$ cat src/rtl/seven_segment_scan_decoder_if.sv
// Display bus between a multiplexed 7-segment driver and the scan decoder.
// The master drives seg/dig_sel; the slave (decoder) returns the recovered digits.
interface seven_segment_scan_decoder_if #(
   parameter int NUM_DIGITS = 4
);
   logic [6:0]              seg;
   logic [NUM_DIGITS-1:0]   dig_sel;
   logic [4*NUM_DIGITS-1:0] digits;
   logic [NUM_DIGITS-1:0]   digit_err;
   logic                    frame_valid;
   logic                    frame_err;

   modport master (
      output seg, dig_sel,
      input  digits, digit_err, frame_valid, frame_err
   );

   modport slave (
      input  seg, dig_sel,
      output digits, digit_err, frame_valid, frame_err
   );
endinterface

$ cat src/rtl/seven_segment_scan_decoder.sv
// Reads back a multiplexed active-low 7-segment bus: each one-hot digit pattern is
// captured once it has been stable long enough, and complete scans are flagged as frames.
module seven_segment_scan_decoder #(
   parameter int NUM_DIGITS    = 4,
   parameter int STABLE_CYCLES = 4
) (
   input logic clk,
   input logic rst,
   seven_segment_scan_decoder_if.slave bus
);
   localparam int CW = $clog2(STABLE_CYCLES + 1);
   localparam logic [CW-1:0]         CNT_MAX = CW'(STABLE_CYCLES);
   localparam logic [CW-1:0]         CNT_ONE = CW'(1);
   localparam logic [NUM_DIGITS-1:0] SEL_ONE = NUM_DIGITS'(1);

   logic [6:0]              prev_seg_reg;
   logic [NUM_DIGITS-1:0]   prev_sel_reg;
   logic [CW-1:0]           cnt_reg, cnt_next;
   logic                    armed_reg, armed_next, armed_eff;
   logic [NUM_DIGITS-1:0]   seen_reg, seen_next;
   logic [4*NUM_DIGITS-1:0] digits_reg, digits_next;
   logic [NUM_DIGITS-1:0]   digit_err_reg, digit_err_next;
   logic                    frame_valid_reg, frame_err_reg;

   logic                    one_hot, same_pair, capture, frame_done;
   logic [NUM_DIGITS-1:0]   cap_vec;
   logic [3:0]              dec_val;
   logic                    dec_err;

   assign one_hot   = (bus.dig_sel != '0) && ((bus.dig_sel & (bus.dig_sel - SEL_ONE)) == '0);
   assign same_pair = one_hot && (bus.seg == prev_seg_reg) && (bus.dig_sel == prev_sel_reg);

   // A changed pair re-arms immediately, so STABLE_CYCLES=1 captures on its first edge.
   always_comb begin
      armed_eff = same_pair ? armed_reg : 1'b1;
      if (!one_hot)
         cnt_next = '0;
      else if (!same_pair)
         cnt_next = CNT_ONE;
      else if (cnt_reg < CNT_MAX)
         cnt_next = cnt_reg + CNT_ONE;
      else
         cnt_next = CNT_MAX;
   end

   assign capture    = one_hot && (cnt_next == CNT_MAX) && armed_eff;
   assign armed_next = capture ? 1'b0 : (one_hot ? armed_eff : 1'b1);

   always_comb begin
      dec_val = 4'h0;
      dec_err = 1'b0;
      case (bus.seg)
         7'h40: dec_val = 4'h0;
         7'h79: dec_val = 4'h1;
         7'h24: dec_val = 4'h2;
         7'h30: dec_val = 4'h3;
         7'h19: dec_val = 4'h4;
         7'h12: dec_val = 4'h5;
         7'h02: dec_val = 4'h6;
         7'h78: dec_val = 4'h7;
         7'h00: dec_val = 4'h8;
         7'h10: dec_val = 4'h9;
         7'h08: dec_val = 4'hA;
         7'h03: dec_val = 4'hB;
         7'h46: dec_val = 4'hC;
         7'h21: dec_val = 4'hD;
         7'h06: dec_val = 4'hE;
         7'h0e: dec_val = 4'hF;
         default: begin
            dec_val = 4'h0;
            dec_err = 1'b1;
         end
      endcase
   end

   generate
      for (genvar gi = 0; gi < NUM_DIGITS; gi++) begin : g_digit
         assign cap_vec[gi]               = capture & bus.dig_sel[gi];
         assign digits_next[4*gi +: 4]    = cap_vec[gi] ? dec_val : digits_reg[4*gi +: 4];
         assign digit_err_next[gi]        = cap_vec[gi] ? dec_err : digit_err_reg[gi];
      end
   endgenerate

   assign seen_next  = seen_reg | cap_vec;
   assign frame_done = capture && (&seen_next);

   always_ff @(posedge clk or posedge rst) begin
      if (rst) begin
         prev_seg_reg    <= 7'h7f;
         prev_sel_reg    <= '0;
         cnt_reg         <= '0;
         armed_reg       <= 1'b1;
         seen_reg        <= '0;
         digits_reg      <= '0;
         digit_err_reg   <= '0;
         frame_valid_reg <= 1'b0;
         frame_err_reg   <= 1'b0;
      end else begin
         prev_seg_reg  <= bus.seg;
         prev_sel_reg  <= bus.dig_sel;
         cnt_reg       <= cnt_next;
         armed_reg     <= armed_next;
         digits_reg    <= digits_next;
         digit_err_reg <= digit_err_next;
         if (frame_done) begin
            seen_reg        <= '0;
            frame_valid_reg <= 1'b1;
            frame_err_reg   <= |digit_err_next;
         end else begin
            seen_reg        <= seen_next;
            frame_valid_reg <= 1'b0;
            frame_err_reg   <= 1'b0;
         end
      end
   end

   assign bus.digits      = digits_reg;
   assign bus.digit_err   = digit_err_reg;
   assign bus.frame_valid = frame_valid_reg;
   assign bus.frame_err   = frame_err_reg;
endmodule

$ cat src/flat_wrapper.sv
// flat-port wrapper written by rule: the top's interface ports become plain ports
module seven_segment_scan_decoder_flat 
#(
   parameter int NUM_DIGITS    = 4,
   parameter int STABLE_CYCLES = 4
)
  (clk, rst, bus_seg, bus_dig_sel, bus_digits, bus_digit_err, bus_frame_valid, bus_frame_err);
  seven_segment_scan_decoder_if #(.NUM_DIGITS(NUM_DIGITS)) bus_i ();
  input logic clk;
  input logic rst;
  input wire logic [$bits(bus_i.seg)-1:0] bus_seg;
  input wire logic [$bits(bus_i.dig_sel)-1:0] bus_dig_sel;
  output wire logic [$bits(bus_i.digits)-1:0] bus_digits;
  output wire logic [$bits(bus_i.digit_err)-1:0] bus_digit_err;
  output wire logic [$bits(bus_i.frame_valid)-1:0] bus_frame_valid;
  output wire logic [$bits(bus_i.frame_err)-1:0] bus_frame_err;
  assign bus_i.seg = bus_seg;
  assign bus_i.dig_sel = bus_dig_sel;
  assign bus_digits = bus_i.digits;
  assign bus_digit_err = bus_i.digit_err;
  assign bus_frame_valid = bus_i.frame_valid;
  assign bus_frame_err = bus_i.frame_err;
  seven_segment_scan_decoder #(.NUM_DIGITS(NUM_DIGITS), .STABLE_CYCLES(STABLE_CYCLES)) u_core (.clk(clk), .rst(rst), .bus(bus_i));
endmodule
$ cat config.mk
export PLATFORM = asap7
export DESIGN_NAME = seven_segment_scan_decoder_flat
export DESIGN_NICKNAME = d
export VERILOG_FILES = /design/src/rtl/seven_segment_scan_decoder_if.sv /design/src/rtl/seven_segment_scan_decoder.sv /design/src/flat_wrapper.sv
export SDC_FILE = /design/constraint.sdc
export NUM_CORES = 1
export LEC_CHECK = 0
export BUFFER_PORTS_ARGS = -buffer_cell BUFx2_ASAP7_75t_R
export CELL_PAD_IN_SITES_DETAIL_PLACEMENT = 0
export CELL_PAD_IN_SITES_GLOBAL_PLACEMENT = 1
export CORE_UTILIZATION = 46
export CORNER = WC
export CTS_BUF_LIST = BUFx4_ASAP7_75t_R
export CTS_CLUSTER_SIZE = 10
export DETAILED_ROUTE_END_ITERATION = 10
export GPL_TIMING_DRIVEN = 0
export PLACE_DENSITY = 0.92
export SYNTH_ARGS = -nofsm -noshare
export SYNTH_HDL_FRONTEND = slang
export SYNTH_SLANG_ARGS = --single-unit
$ cat constraint.sdc
# times in ps, capacitances in fF
create_clock -name clk -period 900 [get_ports clk]
set_input_delay 90 -clock clk [delete_from_list [all_inputs] [get_ports clk]]
set_output_delay 90 -clock clk [all_outputs]
set_load 1 [all_outputs]
==> flow_summary.toml, run 1 <==
[pwr]
p_clk_share_pct = 36.9
irDropWorstVdd_uv = 663
swShare_pct = 33.2
power_uw = 62.5
p_leak_nw = 442
p_sw_uw = 20.7
pwr-share-comb_pct = 17.7
p_seq_share_pct = 45.4
internal-power_uw = 41.4
power_density_nw_per_um2 = 1540

[setup_path]
arrival_ps = 573
r2r-start = "u_core.prev_seg_reg[5]"
rr_worst_depth = 7
end_kind = "register"
crit_path_start_kind = "register"
cp-startpoint = "u_core.prev_seg_reg[5]"
cp_max_fo = 6
reg2reg_to = "u_core.bus.frame_err"
path_cells = "XOR2x2, AND4x1, NAND2x1, OR3x2, OR5x1, AOI21x1, OA31x2"
slowest_stage = "DFFASRHQNx1"
required_ps = 956
ff2ff_setup_slack_ps = 383
slowest_delay_ps = 94
endpoint = "u_core.bus.frame_err"
path_class = "register to register"

[yosys]
async_flop_share_pct = 100
synthFlopType = "DFFASRHQNx1"
synth-seq-cells = 41
synth_cell_types = 40
ys_seq_area_share_pct = 46.7
netlist_area_um2 = 33.3
netlist_instances = 226
yosys_warnings = 1
avgSynthCellArea_um2 = 0.147

[layout]
fin_nets = 322
fin_util_pct = 57.1
num_antenna_cells = 0
seq_area_um2 = 15.5
multi_input_area_um2 = 14.7
layout-drive-gt1-share_pct = 34.2
largest_reg_flops = 16
nFillCells = 406
syn_to_final_growth_pct = 21.8

[run_status]
status = "completed"

[floorplan]
initial_core_util_pct = 46.9
die_h_um = 10.5
rows = 31
ios = 35
dieArea_um2 = 110
dieWidth_um = 10.5
core-area_um2 = 71.0

[route]
routedWlPerCell_um = 1.53
first_iter_violations = 102
drc = 0
drt-total-wl_um = 568
num_vias = 2246
viasPerCell = 6.04
first_pass_iters = 2
ant_nets = 0

[global_route]
gr-total-overflow = 0
track_usage_pct = 6.62
grt_pass1_vias = 2121
grt_max_degree = 19
grt_pass1_wl_um = 952

[clock_network]
cts_resized = 0
clockBufferDepth = 2
clkTransAtPathRegs_ps = 36
h-tree-depth = 2
root_buffer = "BUFx4"
numCtsBuffers = 5
clock_sinks = 41
clock_latency_ps = 81
postCtsSetupBuffers = 0
cts_tree = "done"
cts_hold_buf = 0

[run]
cap_violations = 0

[worst_hold_path]
holdCritPathClass = "primary input to register"

[place]
dp_worst_setup_slack_ps = 320
place_hpwl_um = 459
numPortBuffers = 34
gp_congestion = 0.525

[timing]
setup_violations = 0
fin_crit_sh_pct = 57.5
fin_tns_setup_ps = 0
slew_viol_final = 0
period_minus_slack_ps = 517
setup_slack_ps = 383
rsz0062_at_grt = "false"
slew-limit-headroom_pct = 71.2
tightestPinTransition_ps = 92.2
clock.fmax_mhz = 1930
hold_viol = 0
final.setup_skew_ps = 6.18
[metrics by stage]
stage | cells | cell area (um^2) | hold slack (ps)
2_1_floorplan | 266 | 35.0 | 71.1
3_3_place_gp | 362 | 39.3 | 86.4
5_1_grt | 372 | 40.5 | 3.00
6_report | 372 | 40.5 | 7.58
4_1_cts | 372 | 40.5 | 6.47
3_5_place_dp | 364 | 39.8 | 86.6
[layout make-up]
cell class                      count  share of cell area [%]
Inverter                           37                    4.03
Tie cell                           41                    4.42
Multi-Input combinational cell    134                    36.3
Buffer                             13                    3.42
Clock inverter                      3                   0.540
Timing Repair Buffer               36                    7.27
Tap cell                           62                    4.46
Clock buffer                        5                    1.26
Sequential cell                    41                    38.3
[cells in the final DEF (no fill, tap or decap), types with 3 or more instances in the layout]
cell type	Yosys	final
OR2x2	5	5
OAI21x1	3	3
AND2x2	4	4
XNOR2x2	3	3
AOI21x1	5	5
AND3x1	7	7
AND4x1	9	9
OR3x1	7	7
BUFx4	0	5
XOR2x2	4	4
DFFASRHQNx1	41	41
BUFx2	3	37
XOR2x1	4	4
AO21x1	20	20
INVx1	37	36
NAND2x1	11	11
BUFx3	4	4
OA21x2	19	19
TIEHIx1	1	41
NOR2x1	5	5
BUFx6f	4	4
OR4x1	7	7
[per-layer routing]
layer,GRT usage [%],wire length [um]
M2,15.2,224
M3,13.1,280
M4,2.53,53
M5,1.61,9
M6,0,0
M7,0,0
[power by group through the flow]
stage               Sequential [mW]  Combinational [mW]  Clock, mW
floorplan                    0.0292             0.00855          0
global placement             0.0292              0.0105          0
detailed placement           0.0292              0.0111          0
CTS                          0.0284              0.0111     0.0235
global route                 0.0284              0.0117     0.0248
finish                       0.0284              0.0111     0.0231
[cell usage after synthesis, types with 4 or more instances]
cell type	instances	area share (%)
DFFASRHQNx1	41	47
INVx1	37	4.9
AO21x1	20	5.3
OA21x2	19	5.8
NAND2x1	11	2.9
AND4x1	9	2.8
AND3x1	7	1.8
OR3x1	7	1.8
OR4x1	7	2.1
AOI21x1	5	1.8
NOR2x1	5	1.3
OR2x2	5	1.3
AND2x2	4	1.1
BUFx3	4	1.1
BUFx6f	4	1.8
XOR2x1	4	2.1
XOR2x2	4	1.9
[kinds of logic after synthesis]
logic type / Yosys count / share of synthesized area (%)
and+or+nand+nor: 64 / 18.5
AOI/OAI and AO/OA: 58 / 19.7
buffers and inverters: 50 / 9.02
DFF: 41 / 46.7
xor gates and xnor gates: 12 / 6.00
other: 1 / 0.131
[how the worst min path moves through the flow]
stage / slack (ps) / from / cells past startpoint / endpoint
floorplan: 71 / bus_seg[0] / 0 / u_core.prev_seg_reg[0]
global placement: 86 / u_core.seen_reg[1] / 1 / u_core.seen_reg[1]
detailed placement: 87 / u_core.seen_reg[0] / 1 / u_core.seen_reg[0]
CTS: 6 / bus_seg[1] / 1 / u_core.prev_seg_reg[1]
global route: 3 / bus_seg[6] / 1 / u_core.prev_seg_reg[6]
finish: 8 / bus_seg[4] / 1 / u_core.prev_seg_reg[4]
[critical path: cells and delay by family (launching register included)]
family / cells / cell delay [ps]
flops: 1 / 94
simple gates: 4 / 232
xor+xnor: 1 / 54
compound gates: 2 / 112
Power figures use the tool's default switching activity.
==> run 2, diff against run 1 <==
==> constraint.sdc (replaced) <==
# times in ps, capacitances in fF
create_clock -name clk -period 540 [get_ports clk]
set_input_delay 54 -clock clk [delete_from_list [all_inputs] [get_ports clk]]
set_output_delay 54 -clock clk [all_outputs]
set_load 1 [all_outputs]
==> flow_summary.toml, run 2 (synthesized netlist as in run 1, its figures left out) <==
[setup_path]
arrival_ps = 573
required_ps = 596
path_cells = "XOR2x2, AND4x1, NAND2x1, OR3x2, OR5x1, AOI21x1, OA31x2"
crit_path_start_kind = "register"
slowest_stage = "DFFASRHQNx1"
end_kind = "register"
cp_max_fo = 6
slowest_delay_ps = 94
path_class = "register to register"

[route]
drt-total-wl_um = 591
routed-wl-m4_um = 52
dr_wl_m3_um = 299
first_pass_iters = 2
routed.top_layer = "M5"
viasPerCell = 6.01
ant_nets = 0
drc = 0
routedWlPerCell_um = 1.51
first_iter_violations = 74
num_vias = 2356
wirelength_m2_um = 229

[layout]
design_area_um2 = 42.0
largest_reg_flops = 16
final_common_cell = "BUFx2"
seq_area_um2 = 15.5
fin_nets = 342
num_antenna_cells = 0
most-common-layout-cells = "BUFx2, DFFASRHQNx1, TIEHIx1, INVx1, AO21x1"
syn_to_final_growth_pct = 26.2
nFillCells = 391
layout-drive-gt1-share_pct = 38.2
multi_input_area_um2 = 14.7

[clock_network]
clkTransAtPathRegs_ps = 39
cts_tree = "done"
numCtsBuffers = 5
postCtsSetupBuffers = 0
clock_latency_ps = 81
clockBufferDepth = 2
clock_sinks = 41
root_buffer = "BUFx4"
h-tree-depth = 2

[timing]
hold_viol = 0
hold_ws_ps = 5.04
setup_slack_ps = 22.9
period_minus_slack_ps = 517
fin_crit_sh_pct = 95.8
slew_viol_final = 0
setup_violations = 0
rsz0062_at_grt = "false"
slew-limit-headroom_pct = 71.2
tightestPinTransition_ps = 92.2
final.setup_skew_ps = 5.99
clock.fmax_mhz = 1930

[place]
dp_worst_setup_slack_ps = -3.87
gp_congestion = 0.525
placed_cell_area_um2 = 39.8
place_hpwl_um = 459
numPortBuffers = 34

[floorplan]
die_h_um = 10.5
dieArea_um2 = 110
rows = 31
core-area_um2 = 71.0
initial_core_util_pct = 46.9
ios = 35
dieWidth_um = 10.5

[global_route]
grt_pass1_vias = 2212
track_usage_pct = 6.88
grt_pass1_wl_um = 994
grt_max_degree = 19
gr-total-overflow = 0

[pwr]
power_density_nw_per_um2 = 2520
p_sw_uw = 35.1
power_uw = 106
pwr-share-comb_pct = 19.1
internal-power_uw = 70.3
swShare_pct = 33.2
p_leak_nw = 460
p_seq_share_pct = 44.6
p_clk_share_pct = 36.4
irDropWorstVdd_uv = 1080

[run_status]
status = "completed"

[run]
cap_violations = 0

[worst_hold_path]
holdCritPathClass = "primary input to async pin"
## run 2: changes by cell type in the layout (fill, tap and decap cells not counted)
cell and delta:
BUFx2 +20
## run 2: power by group through the flow
stage                     registers [mW]  clock network (mW)  logic, mW
after floorplan                   0.0486                   0     0.0141
after global placement            0.0487                   0     0.0172
after detailed placement          0.0486                   0     0.0182
after CTS                         0.0472              0.0392     0.0201
after global routing              0.0472              0.0413     0.0213
final                             0.0472              0.0385     0.0202
## run 2: routing by layer
layer  vias up  GRT usage [%]
M7           -              0
M6           0              0
M5           0           1.61
M4          12           2.42
M3         126           14.0
M2        1300           15.5
M1         918              -
## run 2: layout make-up
class	instances	share of cell area (%)
Buffer	13	3.30
Clock buffer	5	1.22
Clock inverter	3	0.521
Inverter	37	3.89
Multi-Input combinational cell	134	35.0
Sequential cell	41	37.0
Tap cell	62	4.31
Tie cell	41	4.27
Timing Repair Buffer	56	10.5
## run 2: critical path: cells and delay by family (launching register included)
kind | cells | cell delay (ps)
compound gates | 2 | 112
xor+xnor | 1 | 54
flops | 1 | 94
simple gates | 4 | 232
## run 2: final timing paths
kind / start / slack, ps / end / depth (start not counted)
min: rst / 5 / u_core.bus.frame_err / 3
max: u_core.prev_seg_reg[5] / 23 / u_core.bus.frame_err / 7
min reg2reg: u_core.seen_reg[0] / 87 / u_core.seen_reg[0] / 1
max reg2reg: u_core.prev_seg_reg[5] / 23 / u_core.bus.frame_err / 7
min in group clk: bus_dig_sel[2] / 6 / u_core.prev_sel_reg[2] / 2
max in group asynchronous: rst / 392 / u_core.prev_seg_reg[4] / 5
## run 2: metrics by stage
step	utilization [%]	setup TNS [ps]	cells
6_report	59.2	0	392
5_1_grt	59.2	0	392
4_1_cts	59.2	0	392
3_5_place_dp	56.1	-3.87	364
3_3_place_gp	55.4	0	362
2_1_floorplan	-	0	266
## run 2: what timing repair did
action	in CTS	in global routing
gates resized for setup	0	0
endpoints found under the hold margin	20	0
hold buffers	20	0
==> run 3, diff against run 2 <==
--- a/config.mk
+++ b/config.mk
@@ -5,6 +5,7 @@
 export SDC_FILE = /design/constraint.sdc
 export NUM_CORES = 1
 export LEC_CHECK = 0
+export ABC_AREA = 1
 export BUFFER_PORTS_ARGS = -buffer_cell BUFx2_ASAP7_75t_R
 export CELL_PAD_IN_SITES_DETAIL_PLACEMENT = 0
 export CELL_PAD_IN_SITES_GLOBAL_PLACEMENT = 1
@@ -14,7 +15,8 @@
 export CTS_CLUSTER_SIZE = 10
 export DETAILED_ROUTE_END_ITERATION = 10
 export GPL_TIMING_DRIVEN = 0
-export PLACE_DENSITY = 0.92
+export PLACE_DENSITY = 0.93
+export SLEW_MARGIN = 20
 export SYNTH_ARGS = -nofsm -noshare
 export SYNTH_HDL_FRONTEND = slang
 export SYNTH_SLANG_ARGS = --single-unit
==> flow_summary.toml, run 3 <==
[pwr]
irDropWorstVdd_uv = 1180
p_leak_nw = 437
p_seq_share_pct = 43.3
internal-power_uw = 70.9
power_density_nw_per_um2 = 2480
p_sw_uw = 35.4
pwr-share-comb_pct = 20.0
swShare_pct = 33.1
p_clk_share_pct = 36.7

[route]
drt-total-wl_um = 552
first_iter_violations = 41
routedWlPerCell_um = 1.34
viasPerCell = 5.40
drc = 0
ant_nets = 0
num_vias = 2225
first_pass_iters = 2

[yosys]
synth_commonest_cells = "INVx1, DFFASRHQNx1, NOR2x1"
synthFlopType = "DFFASRHQNx1"
synth_area_leaders = "DFFASRHQNx1, NOR2x1, INVx1"
netlist_instances = 252
netlist_area_um2 = 34.8
yosys_warnings = 1
avgSynthCellArea_um2 = 0.138
yosys.area.top_type = "DFFASRHQNx1"
synth_top_area_share_pct = 44.7
ys_seq_area_share_pct = 44.7
synth_cell_types = 31
synthMostInstantiatedCell = "INVx1"
async_flop_share_pct = 100
synth-seq-cells = 41

[floorplan]
initial_core_util_pct = 48.1
ios = 35
rows = 31
dieArea_um2 = 114
dieWidth_um = 10.7
die_h_um = 10.7
core-area_um2 = 72.3

[setup_path]
endpoint = "u_core.seen_reg[1]"
cp_max_fo = 7
ff2ff_setup_slack_ps = 68
required_ps = 594
arrival_ps = 525
r2r-start = "u_core.prev_seg_reg[4]"
cp-startpoint = "u_core.prev_seg_reg[4]"
crit_path_start_kind = "register"
slowest_stage = "DFFASRHQNx1"
reg2reg_to = "u_core.seen_reg[1]"
path_class = "register to register"
slowest_delay_ps = 105
rr_worst_depth = 11
cpMostUsedCell = "NAND2x1"
path_cells = "XNOR2x2, NOR2x1, NAND2x1, NOR2x1, NAND3x1, NOR2x2, NAND2x2, NAND2x1, NAND3x2, NAND2x1, INVx2"
end_kind = "register"

[clock_network]
clkTransAtPathRegs_ps = 35
numCtsBuffers = 5
cts_tree = "done"
root_buffer = "BUFx4"
clockBufferDepth = 2
clock_sinks = 41
clock_latency_ps = 80
h-tree-depth = 2
postCtsSetupBuffers = 0

[global_route]
track_usage_pct = 6.52
grt_pass1_vias = 2192
grt_pass1_wl_um = 961
grt_max_degree = 25
gr-total-overflow = 0

[layout]
num_antenna_cells = 0
final_common_cell = "INVx1"
syn_to_final_growth_pct = 23.5
most-common-layout-cells = "INVx1, BUFx2, DFFASRHQNx1, TIEHIx1, NOR2x1"
largest_reg_flops = 16
fin_nets = 362
layout-drive-gt1-share_pct = 29.7

[timing]
tightestPinTransition_ps = 99.6
slew_viol_final = 0
fin_tns_setup_ps = 0
period_minus_slack_ps = 472
slew-limit-headroom_pct = 68.9
hold_ws_ps = 7.60
clock.fmax_mhz = 2120
hold_viol = 0
rsz0062_at_grt = "false"
fin_crit_sh_pct = 87.4
setup_violations = 0
final.setup_skew_ps = 4.75

[run_status]
status = "completed"

[worst_hold_path]
hold_path_depth = 2
holdCritPathClass = "primary input to register"

[place]
place_hpwl_um = 453
gp_congestion = 0.533
numPortBuffers = 34

[run]
cap_violations = 0
-- run 3: cell types whose count changed after synthesis, sizes merged, moves of 5 or more --
cell	before	now
AND2	4	9
NOR2	5	31
BUF	13	3
OA21	19	3
OR3	8	3
AO21	20	15
OAI21	3	13
NAND3	1	6
OR4	9	3
NAND2	11	28
INV	37	60
AND4	10	1
-- run 3: routing by layer --
layer  wire [um]  vias to the layer above  track usage (%)
M1             -                      914                -
M2           208                     1203             13.9
M3           281                       92             14.0
M4            51                       16             2.38
M5            11                        0             1.39
M6             0                        0                0
M7             0                        -                0
-- run 3: cells by family (layout without fill, tap and decap cells) --
family,count (synthesis),in the layout,share of synthesized area [%]
and+or+nand+nor,92,92,26.5
AOI/OAI and AO/OA,40,40,12.4
buffers and inverters,63,121,9.18
xor gates and xnor gates,15,15,7.09
other,1,41,0.126
DFF,41,41,44.7
-- run 3: final cells by class --
type | count | area, um^2
clock buffer | 6 | 0.612
tap | 62 | 1.81
clock inverter | 2 | 0.131
inverter | 60 | 2.78
multi-input combinational | 147 | 16.0
timing repair buffer | 50 | 3.83
fill | 392 | 29.4
sequential | 41 | 15.5
tie | 41 | 1.79
buffer | 3 | 0.437
-- run 3: worst min-delay path by stage --
stage                           from                endpoint  slack [ps]
after detailed placement  bus_seg[4]  u_core.prev_seg_reg[4]          65
after floorplan           bus_seg[0]  u_core.prev_seg_reg[0]          35
after global placement    bus_seg[4]  u_core.prev_seg_reg[4]          64
final                     bus_seg[5]  u_core.prev_seg_reg[5]           8
after global routing      bus_seg[2]  u_core.prev_seg_reg[2]           5
after CTS                 bus_seg[5]  u_core.prev_seg_reg[5]           7
-- run 3: power by group through the flow --
stage	clock [mW]	sequential (mW)	combinational, mW
final	0.0391	0.0462	0.0213
after detailed placement	0	0.0476	0.0199
after global placement	0	0.0476	0.0192
after global routing	0.0414	0.0463	0.0226
after floorplan	0	0.0475	0.0155
after CTS	0.0397	0.0462	0.0214
-- run 3: metrics by stage --
stage	setup WS, ps	area [um^2]	utilization, %	instances	total power [mW]
floorplan	96.8	36.5	-	292	0.0631
global placement	46.6	40.8	56.4	388	0.0668
detailed placement	43.6	41.1	56.8	389	0.0675
CTS	65.0	42.9	59.4	412	0.107
global route	42.3	42.9	59.4	412	0.110
finish	68.0	42.9	59.4	412	0.107
-- run 3: critical path, delay by kind of cell (launching register included) --
family / cells / cell delay (ps)
simple gates: 9 / 274
flops: 1 / 105
xor+xnor: 1 / 52
buf+inv: 1 / 13
-- run 3: timing repair --
action                                 4_1_cts  5_1_grt
resized for setup                            0        0
hold buffers                                15        0
endpoints found under the hold margin       26        0
